**src/rtl/pipe_hazard_ctrl.sv**
```systemverilog
// Purpose : stall/flush controller for the 5-stage pipeline (load-use, MDU, dmem wait, branch squash).
// Latency : handshake outputs are combinational from state+inputs; state/counters update on clk.
// Backpr. : stages are held via *_ready_go=0; the MEM stall backpressures every state.
//
// Ports:
//   clk, rst                    rising-edge clock, async active-high reset
//   id_* / ex_* / mem_*         per-stage occupancy and hazard information
//   stall_clr                   synchronous clear of stall_cnt
//   *_ready_go, *_clear         per-stage-register handshake controls
//   pc_redirect, mdu_start      branch-target select, one-cycle MDU issue pulse
//   state, stall_cnt            FSM state (0 RUN, 1 MDU_WAIT, 2 FLUSH), saturating stall count
module pipe_hazard_ctrl #(
  parameter int REG_AW  = 5,
  parameter int MDU_LAT = 8,
  parameter int CNT_W   = 16
) (
  input  logic              clk,
  input  logic              rst,
  input  logic              id_valid,
  input  logic [REG_AW-1:0] id_rs1,
  input  logic [REG_AW-1:0] id_rs2,
  input  logic              id_use_rs1,
  input  logic              id_use_rs2,
  input  logic              ex_valid,
  input  logic              ex_is_load,
  input  logic              ex_wen,
  input  logic [REG_AW-1:0] ex_rd,
  input  logic              ex_is_mdu,
  input  logic              ex_branch_taken,
  input  logic              mem_valid,
  input  logic              mem_is_mem,
  input  logic              mem_ready,
  input  logic              stall_clr,
  output logic              if_id_ready_go,
  output logic              id_ex_ready_go,
  output logic              ex_mem_ready_go,
  output logic              mem_wb_ready_go,
  output logic              if_id_clear,
  output logic              id_ex_clear,
  output logic              pc_redirect,
  output logic              mdu_start,
  output logic [1:0]        state,
  output logic [CNT_W-1:0]  stall_cnt
);

  localparam logic [1:0] RUN      = 2'd0;
  localparam logic [1:0] MDU_WAIT = 2'd1;
  localparam logic [1:0] FLUSH    = 2'd2;

  logic [7:0] mdu_cnt;
  logic [1:0] state_nxt;
  logic       mem_stall;
  logic       load_use;
  logic       mdu_issue;
  logic       br_fire;
  logic       any_stall;

  assign mem_stall = mem_valid & mem_is_mem & ~mem_ready;

  // ex_rd==0 is the hardwired zero register, so it never creates a dependency.
  assign load_use = id_valid & ex_valid & ex_is_load & ex_wen & (ex_rd != '0) &
                    ((id_use_rs1 & (id_rs1 == ex_rd)) | (id_use_rs2 & (id_rs2 == ex_rd)));

  // MDU issue beats a branch on the same instruction; a branch waits out a MEM stall
  // so the redirect and squash happen on the cycle the pipe can actually move.
  assign mdu_issue = (state == RUN) & ex_valid & ex_is_mdu;
  assign br_fire   = (state == RUN) & ex_valid & ex_branch_taken & ~ex_is_mdu & ~mem_stall;

  assign ex_mem_ready_go = ~mem_stall;
  assign mem_wb_ready_go = 1'b1;

  always_comb begin
    if_id_ready_go = 1'b1;
    id_ex_ready_go = 1'b1;
    if_id_clear    = 1'b0;
    id_ex_clear    = 1'b0;
    pc_redirect    = 1'b0;
    mdu_start      = 1'b0;
    state_nxt      = state;
    case (state)
      RUN: begin
        if (mdu_issue) begin
          mdu_start      = 1'b1;
          id_ex_ready_go = 1'b0;
          if_id_ready_go = ~load_use;
          state_nxt      = MDU_WAIT;
        end else if (br_fire) begin
          // Redirect squashes ID, so a load-use stall there is moot.
          pc_redirect = 1'b1;
          if_id_clear = 1'b1;
          id_ex_clear = 1'b1;
          state_nxt   = FLUSH;
        end else begin
          if_id_ready_go = ~load_use;
        end
      end
      MDU_WAIT: begin
        if_id_ready_go = ~load_use;
        id_ex_ready_go = (mdu_cnt <= 8'd1);
        if ((mdu_cnt <= 8'd1) && !mem_stall) state_nxt = RUN;
      end
      FLUSH: begin
        // ID/EX hold zeroed payloads: their hazard flags are meaningless here.
        state_nxt = RUN;
      end
      default: state_nxt = RUN;
    endcase
  end

  assign any_stall = ~if_id_ready_go | ~id_ex_ready_go | ~ex_mem_ready_go;

  always_ff @(posedge clk or posedge rst) begin
    if (rst) begin
      state     <= RUN;
      mdu_cnt   <= '0;
      stall_cnt <= '0;
    end else begin
      state <= state_nxt;
      if (mdu_issue)
        mdu_cnt <= 8'(MDU_LAT);
      else if ((state == MDU_WAIT) && (mdu_cnt > 8'd1))
        mdu_cnt <= mdu_cnt - 8'd1;
      if (stall_clr)
        stall_cnt <= '0;
      else if (any_stall && (stall_cnt != {CNT_W{1'b1}}))
        stall_cnt <= stall_cnt + 1'b1;
    end
  end

endmodule

```
**config.mk**
```make
export PLATFORM = asap7
export DESIGN_NAME = pipe_hazard_ctrl
export DESIGN_NICKNAME = d
export VERILOG_FILES = /design/src/rtl/pipe_hazard_ctrl.sv
export SDC_FILE = /design/constraint.sdc
export NUM_CORES = 1
export LEC_CHECK = 0
export BUFFER_PORTS_ARGS = -buffer_cell BUFx2_ASAP7_75t_R
export CAP_MARGIN = 20
export CELL_PAD_IN_SITES_DETAIL_PLACEMENT = 1
export CELL_PAD_IN_SITES_GLOBAL_PLACEMENT = 1
export CORE_UTILIZATION = 37
export CORNER = WC
export DETAILED_ROUTE_END_ITERATION = 10
export HOLD_SLACK_MARGIN = 6.0
export PLACE_DENSITY_LB_ADDON = 0.1
export SLEW_MARGIN = 20
export SYNTH_ARGS = -nofsm -noshare
export SYNTH_HDL_FRONTEND = slang
export SYNTH_SLANG_ARGS = --single-unit
```
**constraint.sdc**
```tcl
# times in ps, capacitances in fF
create_clock -name clk -period 475 [get_ports clk]
set_input_delay 23.75 -clock clk [delete_from_list [all_inputs] [get_ports clk]]
set_output_delay 23.75 -clock clk [all_outputs]
set_load 3 [all_outputs]
```
==> impl_metrics.ini, run 1 <==
[status]
run_status = complete, but fails checks
violated_checks = negative setup slack

[worst_setup_path]
critPathSlowestCell = DFFASRHQNx1_ASAP7_75t_R
start_to_end_type_of_the_worst_setup_path = register to register
timing.critical_path.cells = OR5x1 > OR5x1 > NOR2x2 > NOR2x1 > OA211x2 > XNOR2x1 > AND2x4
worstSetupStartpointType = register
crit_top_cell = OR5x1_ASAP7_75t_R
cpPeakStageDelay_ps = 110
critical_path_required_ps = 532
arrival_ps = 542
worst_setup_path_end_kind = register
crit_path_max_fanout = 5

[floorplanning]
initial_cell_density_of_the_core_pct = 38.7
die-area_um2 = 103
die_h_um = 10.1
io-pin-count = 55
rows = 29
coreArea_um2 = 63.4
die-width_um = 10.1

[route]
detail_routed_net_length_per_standard_cell_um = 1.53
initialDrtViolationCount = 12
antenna_violating_nets_post_route = 0
vias_after_detailed_routing = 1935
routed_via_density = 5.67
remaining_drc_errors = 0
drt_pass1_iterations = 3
finalWirelength_um = 522

[timing]
finalWorstSetupSlack_ps = -9.24
worstMarginPinSlew_ps = 222
max-slew-margin-rel_pct = 30.7
period_minus_slack_ps = 484
report.final.slew_viol_count = 0
max_clock_freq_mhz = 2070
timing.final.crit_share_pct = 102
report.final.hold_viol_count = 0
fin_worst_skew_ps = 8.81
setup-violations-final = 8
hold_ws_ps = 9.26
tns_ps = -35.2
grt_setup_unrepaired = true

[placed_design]
hpwl_um = 428
placement.setup.worst_slack_ps = -1.36
routabilityCongestion = 0.531
portBuffers = 53
placed_cells_incl_taps = 328

[flow_run]
max-cap-violations = 0

[clock_network]
clk-insertion-delay-late_ps = 76
cts.reportedPaths.clkPinSlew_ps = 66
tritoncts = done
clock_sink_count = 26
tritoncts.num_buffers = 3
cts_root_buffer = BUFx2_ASAP7_75t_R
clock_tree.htree_level_count = 1
clock_tree.buffer_depth = 2

[synthesis]
yosys-top-cells-area = DFFASRHQNx1_ASAP7_75t_R 40%, XNOR2x2_ASAP7_75t_R 8.5%, INVx1_ASAP7_75t_R 5.2%
synth_top_area_cell = DFFASRHQNx1_ASAP7_75t_R
synth.cell_area_um2 = 24.5
synth_top_area_share_pct = 40.2
netlist_top_cells_count = 29 x INVx1_ASAP7_75t_R, 26 x DFFASRHQNx1_ASAP7_75t_R, 13 x XNOR2x2_ASAP7_75t_R
synth_cells = 177
syn_avg_cell_area_um2 = 0.139
synth.ff_latch_count = 26
synth_cell_types = 32
synthFlopType = DFFASRHQNx1_ASAP7_75t_R
synth_warnings = 1
yosysSeqAreaShare_pct = 40.2
async_flop_share_pct = 100
synth_most_common_cell = INVx1_ASAP7_75t_R

[final_layout]
ant_diodes = 0
multi_input_comb_area_um2 = 12.8
fraction_of_layout_cells_with_a_size_suffix_above_1_pct = 48.1
post_layout_net_count = 313
area_growth_syn_to_layout_pct = 36.1
post_layout_nonfiller_instances = 341
regArea_um2 = 9.86
fillers = 470

[power]
vdd_drop_max_mv = 1.29
power_leakage_nw = 372
report.power.total_w = 0.000177
p_per_area_mw_per_mm2 = 5300

[hold_path]
worst_hold_path_type = input port to register

[global_route]
grt_total_usage_pct = 6.71
grt_pass1_vias = 2035
grt_start_max_net_pins = 18
grt_first_pass_wirelength_um = 874
gr-total-overflow = 0
-- final timing paths --
| check | start | end | slack (ps) | cells past startpoint |
|---|---|---|---|---|
| max | stall_cnt[4] | stall_cnt[6] | -9 | 7 |
| min | stall_clr | stall_cnt[14] | 9 | 4 |
| max reg2reg | stall_cnt[4] | stall_cnt[6] | -9 | 7 |
| min reg2reg | mdu_cnt[7] | mdu_cnt[7] | 83 | 1 |
| max in group asynchronous | rst | stall_cnt[13] | 314 | 4 |
| min in group asynchronous | rst | mdu_cnt[3] | 17 | 3 |
-- power by group --
group,switching [W],total (W),leakage (nW),internal (W)
combinational,0.0000454,0.0000941,314,0.0000484
clock,0.0000152,0.0000259,6.13,0.0000107
sequential,0.00000696,0.0000572,52.0,0.0000501
total,0.0000676,0.000177,372,0.000109
-- final cells by class --
class / count / share of cell area, %
Sequential cell: 26 / 29.5
Clock buffer: 4 / 1.18
Tap cell: 58 / 5.07
Timing Repair Buffer: 84 / 18.4
Multi-Input combinational cell: 112 / 38.3
Inverter: 30 / 4.02
Tie cell: 27 / 3.54
-- repair_timing --
action                                 CTS  global route
hold buffers                             7             0
setup buffers                            1             1
endpoints found under the hold margin   27             0
pin swaps                                5             4
resized for setup                        0             5
setup endpoints to repair               10            16
-- layer usage --
| layer | GRT usage, % | part of all wire (%) | vias to the layer above | wire length, um |
|---|---|---|---|---|
| M1 | - | - | 769 | - |
| M2 | 14.0 | 39 | 1060 | 201 |
| M3 | 13.3 | 48 | 82 | 249 |
| M4 | 3.20 | 9.2 | 24 | 48 |
| M5 | 2.37 | 4.2 | 0 | 22 |
| M6 | 0 | 0 | 0 | 0 |
| M7 | 0 | 0 | - | 0 |
-- kinds of logic (layout without fill, tap and decap cells) --
logic type	after synthesis	count (layout)	share of synthesized area [%]
AOI/OAI and AO/OA	29	29	13.9
DFF	26	26	40.2
other	1	27	0.178
and+or+nand+nor	65	65	25.7
xor gates and xnor gates	18	18	11.9
buffers and inverters	38	118	8.20
-- through the flow --
stage | util (%) | area [um^2]
3_3_place_gp | 50.7 | 32.1
5_1_grt | 52.6 | 33.4
6_report | 52.6 | 33.4
4_1_cts | 52.2 | 33.1
2_1_floorplan | - | 25.7
3_5_place_dp | 50.7 | 32.1
-- critical path, delay by kind of cell, from the launching register on --
| family | cells | cell delay (ps) |
|---|---|---|
| AND/OR/NAND/NOR | 5 | 272 |
| flip-flops | 1 | 110 |
| XOR/XNOR | 1 | 22 |
| AO/OA/AOI/OAI | 1 | 62 |
-- flip-flops by register name, summed over array words and instances (netlist names) --
signal,cells
mdu_cnt,8
stall_cnt,16
state,2
-- layout by cell type, fill, tap and decap left out, drive strengths merged, types with 6 or more instances in the layout --
cell and n:
OR3 8, INV 30, XNOR2 15, NAND2 6, AND2 6, TIEHI 27
BUF 88, OA21 6, NOR2 13, AOI21 8, DFFASRHQN 26, AND3 13
(Power assumes the default switching activity.)
==> run 2: changes to the inputs <==
--- a/config.mk
+++ b/config.mk
@@ -9,7 +9,7 @@
 export CAP_MARGIN = 20
 export CELL_PAD_IN_SITES_DETAIL_PLACEMENT = 1
 export CELL_PAD_IN_SITES_GLOBAL_PLACEMENT = 1
-export CORE_UTILIZATION = 37
+export CORE_UTILIZATION = 30
 export CORNER = WC
 export DETAILED_ROUTE_END_ITERATION = 10
 export HOLD_SLACK_MARGIN = 6.0
==> impl_metrics.ini, run 2 (synthesis results as in run 1) <==
[final_layout]
top_register = stall_cnt
largestRegisters = stall_cnt (16), mdu_cnt (8), state (2)
area_growth_syn_to_layout_pct = 39.0
utilization_pct = 42.7
layout_commonest_cell = BUFx2_ASAP7_75t_R
post_layout_net_count = 321
largest_register_ff_count = 16
ant_diodes = 0
fillers = 565
mostFrequentLayoutCells = 89 x BUFx2_ASAP7_75t_R, 29 x INVx1_ASAP7_75t_R, 27 x TIEHIx1_ASAP7_75t_R
fraction_of_layout_cells_with_a_size_suffix_above_1_pct = 48.8

[global_route]
gr-total-overflow = 0
global_route_track_usage_on_m2_pct = 12.4
grt_first_pass_wirelength_um = 909
grt_total_usage_pct = 5.70
grt_pass1_vias = 1918
globalRoutem4Util_pct = 3.35
grt_start_max_net_pins = 18
grt.m3_usage_pct = 10.8
global_route.peak_usage_layer = M2

[power]
power_report.internal_total_w = 0.000104
switching_share_pct = 39.7
p_per_area_mw_per_mm2 = 5090
power_leakage_nw = 383
combinationalPowerShare_pct = 54.3
p_seq_share_pct = 32.9
vdd_drop_max_mv = 1.19
clockPowerShare_pct = 12.8
power.net_switching_w = 0.0000689

[route]
initialDrtViolationCount = 28
vias_after_detailed_routing = 1965
routed_via_density = 5.50
remaining_drc_errors = 0
drt_pass1_iterations = 4
antenna_violating_nets_post_route = 0
detail_routed_net_length_per_standard_cell_um = 1.56
finalWirelength_um = 556

[placed_design]
routabilityCongestion = 0.514
hpwl_um = 450
portBuffers = 53

[worst_setup_path]
worstSetupStartpointType = register
critical_path_required_ps = 527
crit_top_cell = OR5x1_ASAP7_75t_R
start_to_end_type_of_the_worst_setup_path = register to register
worst_setup_path_end_kind = register
crit_path_max_fanout = 5
worst_path_dominant_cell_family = simple AND/OR/NAND/NOR gates
r2r.worst_path.cells = 7
rr_endpoint = stall_cnt[6]
arrival_ps = 544
cpPeakStageDelay_ps = 109
critPathSlowestCell = DFFASRHQNx1_ASAP7_75t_R
timing.critical_path.cells = OR5x1 > OR5x1 > NOR2x2 > NOR2x1 > OA211x2 > XNOR2x1 > AND2x4
rr_startpoint = stall_cnt[4]
worst-path-buf-inv = 0
worst-r2r-setup-slack_ps = -17

[timing]
report.final.hold_viol_count = 0
timing.final.crit_share_pct = 104
fin_worst_skew_ps = 10.5
grt_setup_unrepaired = true
max-slew-margin-rel_pct = 68.2
worstMarginPinSlew_ps = 102
period_minus_slack_ps = 492
setup-violations-final = 6
finalWorstSetupSlack_ps = -16.8
report.final.slew_viol_count = 0
max_clock_freq_mhz = 2030
hold_ws_ps = 8.64

[status]
run_status = complete, but fails checks
violated_checks = negative setup slack

[floorplanning]
die-width_um = 11.0
initial_cell_density_of_the_core_pct = 30.7
coreArea_um2 = 79.9
io-pin-count = 55
die-area_um2 = 122
die_h_um = 11.0
rows = 33

[clock_network]
tritoncts = done
clock_tree.htree_level_count = 1
clock_tree.buffer_depth = 2
cts.reportedPaths.clkPinSlew_ps = 76
clock_sink_count = 26
tritoncts.num_buffers = 3
cts_root_buffer = BUFx2_ASAP7_75t_R
clk-insertion-delay-late_ps = 79

[hold_path]
worst_hold_path_type = input port to register
hold_path_startpoint = ex_branch_taken
min_delay_worst_endpoint = state[1]
worstHoldPathCells = 5

[flow_run]
max-cap-violations = 0
==> run 2: worst register-to-register path, stage delays in order (launching register included) <==
cell                     delay, ps
DFFASRHQNx1_ASAP7_75t_R        109
OR5x1_ASAP7_75t_R               87
OR5x1_ASAP7_75t_R               92
NOR2x2_ASAP7_75t_R              36
NOR2x1_ASAP7_75t_R              25
OA211x2_ASAP7_75t_R             62
XNOR2x1_ASAP7_75t_R             22
AND2x4_ASAP7_75t_R              33
==> run 2: power groups by stage <==
stage | Sequential (W) | Combinational, W | Clock, W
3_3_place_gp | 0.0000586 | 0.0000914 | 0
6_report | 0.0000572 | 0.0000944 | 0.0000222
2_1_floorplan | 0.0000603 | 0.0000657 | 0
3_5_place_dp | 0.0000585 | 0.0000918 | 0
5_1_grt | 0.0000583 | 0.000100 | 0.0000243
4_1_cts | 0.0000574 | 0.0000927 | 0.0000231
==> run 2: worst max-delay path by stage <==
stage                     cells after the start  slack [ps]             to         start
after detailed placement                      7           2   stall_cnt[1]  stall_cnt[4]
final                                         7         -17   stall_cnt[6]  stall_cnt[4]
after global routing                          7         -26   stall_cnt[6]  stall_cnt[4]
after CTS                                     7         -13   stall_cnt[6]  stall_cnt[3]
after global placement                        6           7  stall_cnt[13]  stall_cnt[2]
after floorplan                               8         -52   stall_cnt[6]  stall_cnt[0]
==> run 2: per-stage QoR <==
step	worst slack, ps	area [um^2]	setup TNS, ps	instances	total power, W
2_1_floorplan	-52.4	25.7	-247	203	0.000126
3_3_place_gp	6.69	32.5	0	338	0.000150
3_5_place_dp	1.97	32.5	0	338	0.000150
4_1_cts	-12.5	33.3	-32.1	349	0.000173
5_1_grt	-26.1	34.1	-140	357	0.000183
6_report	-16.8	34.1	-47.2	357	0.000174
==> run 2: layout make-up <==
class	instances	area [um^2]	area share [%]
Multi-Input combinational cell	112	12.7	37.3
Tap cell	66	1.92	5.64
Clock inverter	1	0.0729	0.214
Timing Repair Buffer	92	6.82	20.0
Tie cell	27	1.18	3.46
Inverter	30	1.33	3.89
Sequential cell	26	9.86	28.9
Clock buffer	3	0.219	0.641
==> run 2: what timing repair did <==
| item | 4_1_cts | 5_1_grt |
|---|---|---|
| setup buffers | 1 | 4 |
| hold endpoints to repair | 26 | 3 |
| pin swaps | 1 | 9 |
| gates resized for setup | 1 | 4 |
| hold buffers | 6 | 2 |
| setup endpoints to repair | 6 | 16 |
==> run 2: routing by layer <==
layer  wire length (um)  up-vias  share of wire (%)
M5                   14        0                2.5
M2                  216     1066                 39
M6                    0        0                  0
M3                  261       97                 47
M4                   64       18                 12
M7                    0        -                  0
M1                    -      784                  -
==> run 3: changes to the inputs <==
--- a/config.mk
+++ b/config.mk
@@ -9,7 +9,7 @@
 export CAP_MARGIN = 20
 export CELL_PAD_IN_SITES_DETAIL_PLACEMENT = 1
 export CELL_PAD_IN_SITES_GLOBAL_PLACEMENT = 1
-export CORE_UTILIZATION = 30
+export CORE_UTILIZATION = 35
 export CORNER = WC
 export DETAILED_ROUTE_END_ITERATION = 10
 export HOLD_SLACK_MARGIN = 6.0
==> impl_metrics.ini, run 3 (synthesis results as in run 1) <==
[status]
run_status = complete, but fails checks
violated_checks = negative setup slack

[route]
initialDrtViolationCount = 28
vias_after_detailed_routing = 1939
finalWirelength_um = 541
drt_pass1_iterations = 4
antenna_violating_nets_post_route = 0
detail_routed_net_length_per_standard_cell_um = 1.53
remaining_drc_errors = 0
routed_via_density = 5.48

[clock_network]
tritoncts.num_buffers = 3
clock_tree.htree_level_count = 1
cts.reportedPaths.clkPinSlew_ps = 76
clk-insertion-delay-late_ps = 79
cts_root_buffer = BUFx2_ASAP7_75t_R
clock_sink_count = 26
clock_tree.buffer_depth = 2
tritoncts = done

[timing]
grt_setup_unrepaired = true
tns_ps = -32.6
finalWorstSetupSlack_ps = -13.0
timing.final.crit_share_pct = 103
max-slew-margin-rel_pct = 68.6
max_clock_freq_mhz = 2050
report.final.hold_viol_count = 0
fin_worst_skew_ps = 10.1
report.final.slew_viol_count = 0
setup-violations-final = 3
period_minus_slack_ps = 488
worstMarginPinSlew_ps = 101

[worst_setup_path]
worst_setup_path_end_kind = register
crit_top_cell = OR5x1_ASAP7_75t_R
worst-path-buf-inv = 0
worst-r2r-setup-slack_ps = -13
r2r.worst_path.cells = 7
worstSetupStartpoint = stall_cnt[3]
crit_path_max_fanout = 5
arrival_ps = 541
worstSetupStartpointType = register
critical_path_required_ps = 527
rr_startpoint = stall_cnt[3]
critPathSlowestCell = DFFASRHQNx1_ASAP7_75t_R
crit_cells = 7
rr_endpoint = stall_cnt[6]
cpPeakStageDelay_ps = 110
worst_path_dominant_cell_family = simple AND/OR/NAND/NOR gates
start_to_end_type_of_the_worst_setup_path = register to register
timing.critical_path.cells = OR5x1 > OR5x1 > NOR2x2 > NOR2x1 > OA211x2 > XNOR2x1 > AND2x4

[final_layout]
ant_diodes = 0
top_register = stall_cnt
utilization_pct = 50.8
mostFrequentLayoutCells = 92 x BUFx2_ASAP7_75t_R, 29 x INVx1_ASAP7_75t_R, 27 x TIEHIx1_ASAP7_75t_R
largest_register_ff_count = 16
area_growth_syn_to_layout_pct = 39.5
fraction_of_layout_cells_with_a_size_suffix_above_1_pct = 49.7
largestRegisters = stall_cnt (16), mdu_cnt (8), state (2)
layout_commonest_cell = BUFx2_ASAP7_75t_R
post_layout_net_count = 324

[power]
vdd_drop_max_mv = 1.33
p_per_area_mw_per_mm2 = 5120
power_leakage_nw = 389

[hold_path]
worst_hold_path_type = input port to register
min_delay_worst_endpoint = state[1]
hold_path_startpoint = ex_branch_taken
worstHoldPathCells = 5

[placed_design]
routabilityCongestion = 0.522
hpwl_um = 431
portBuffers = 53

[floorplanning]
io-pin-count = 55
initial_cell_density_of_the_core_pct = 36.4
coreArea_um2 = 67.4
die-width_um = 10.4
rows = 30
die_h_um = 10.4
die-area_um2 = 108

[global_route]
grt_start_max_net_pins = 18
grt_first_pass_wirelength_um = 881
grt_pass1_vias = 1981
gr-total-overflow = 0
grt_total_usage_pct = 6.26

[flow_run]
max-cap-violations = 0
-- run 3: changes by cell type in the layout (fill, tap and decap cells not counted), sizes merged --
cell	change
BUF	+3
-- run 3: through the flow --
| step | area, um^2 | setup slack [ps] | std cells | power [W] | hold WS [ps] |
|---|---|---|---|---|---|
| global placement | 32.4 | 3.19 | 333 | 0.000152 | 72.4 |
| CTS | 33.2 | -16.4 | 344 | 0.000175 | 6.53 |
| floorplan | 25.7 | -52.4 | 203 | 0.000126 | 45.4 |
| detailed placement | 32.4 | 0.755 | 333 | 0.000152 | 72.8 |
| finish | 34.2 | -13.0 | 354 | 0.000175 | 9.16 |
| global route | 34.2 | -25.0 | 354 | 0.000183 | 11.6 |
-- run 3: worst max-delay path by stage --
stage,to,slack [ps]
CTS,stall_cnt[6],-16
global placement,stall_cnt[13],3
global route,stall_cnt[13],-25
finish,stall_cnt[6],-13
floorplan,stall_cnt[6],-52
detailed placement,stall_cnt[13],0.8
-- run 3: routing by layer --
layer | vias to the layer above | wire, um | GRT usage (%)
M7 | - | 0 | 0
M6 | 0 | 0 | 0
M4 | 18 | 54 | 3.53
M5 | 0 | 17 | 1.90
M3 | 87 | 248 | 11.9
M2 | 1043 | 219 | 13.4
M1 | 791 | - | -
-- run 3: area by class of cell --
class                   count  area [um^2]
inverters                  30         1.33
tie cells                  27         1.18
well taps                  60         1.75
clock buffers               3        0.219
repair buffers             95         7.13
flip-flops and latches     26         9.86
multi-input cells         112         12.7
fillers                   514         33.1
clock inverters             1       0.0729
-- run 3: what timing repair did --
| action | in CTS | in global routing |
|---|---|---|
| setup buffers | 1 | 6 |
| endpoints found under the setup margin | 9 | 15 |
| hold buffers | 6 | 2 |
| gates resized for setup | 0 | 2 |
| pin swaps | 0 | 8 |
| hold endpoints to repair | 26 | 3 |
-- run 3: where the power goes --
| group | switching [W] | internal, W |
|---|---|---|
| Sequential | 0.00000639 | 0.0000501 |
| Combinational | 0.0000467 | 0.0000493 |
| Clock | 0.0000163 | 0.00000593 |
-- run 3: worst register-to-register path, stage delays in order (launching register included) --
cell,delay (ps)
DFFASRHQNx1_ASAP7_75t_R,110
OR5x1_ASAP7_75t_R,85
OR5x1_ASAP7_75t_R,90
NOR2x2_ASAP7_75t_R,35
NOR2x1_ASAP7_75t_R,25
OA211x2_ASAP7_75t_R,62
XNOR2x1_ASAP7_75t_R,23
AND2x4_ASAP7_75t_R,33
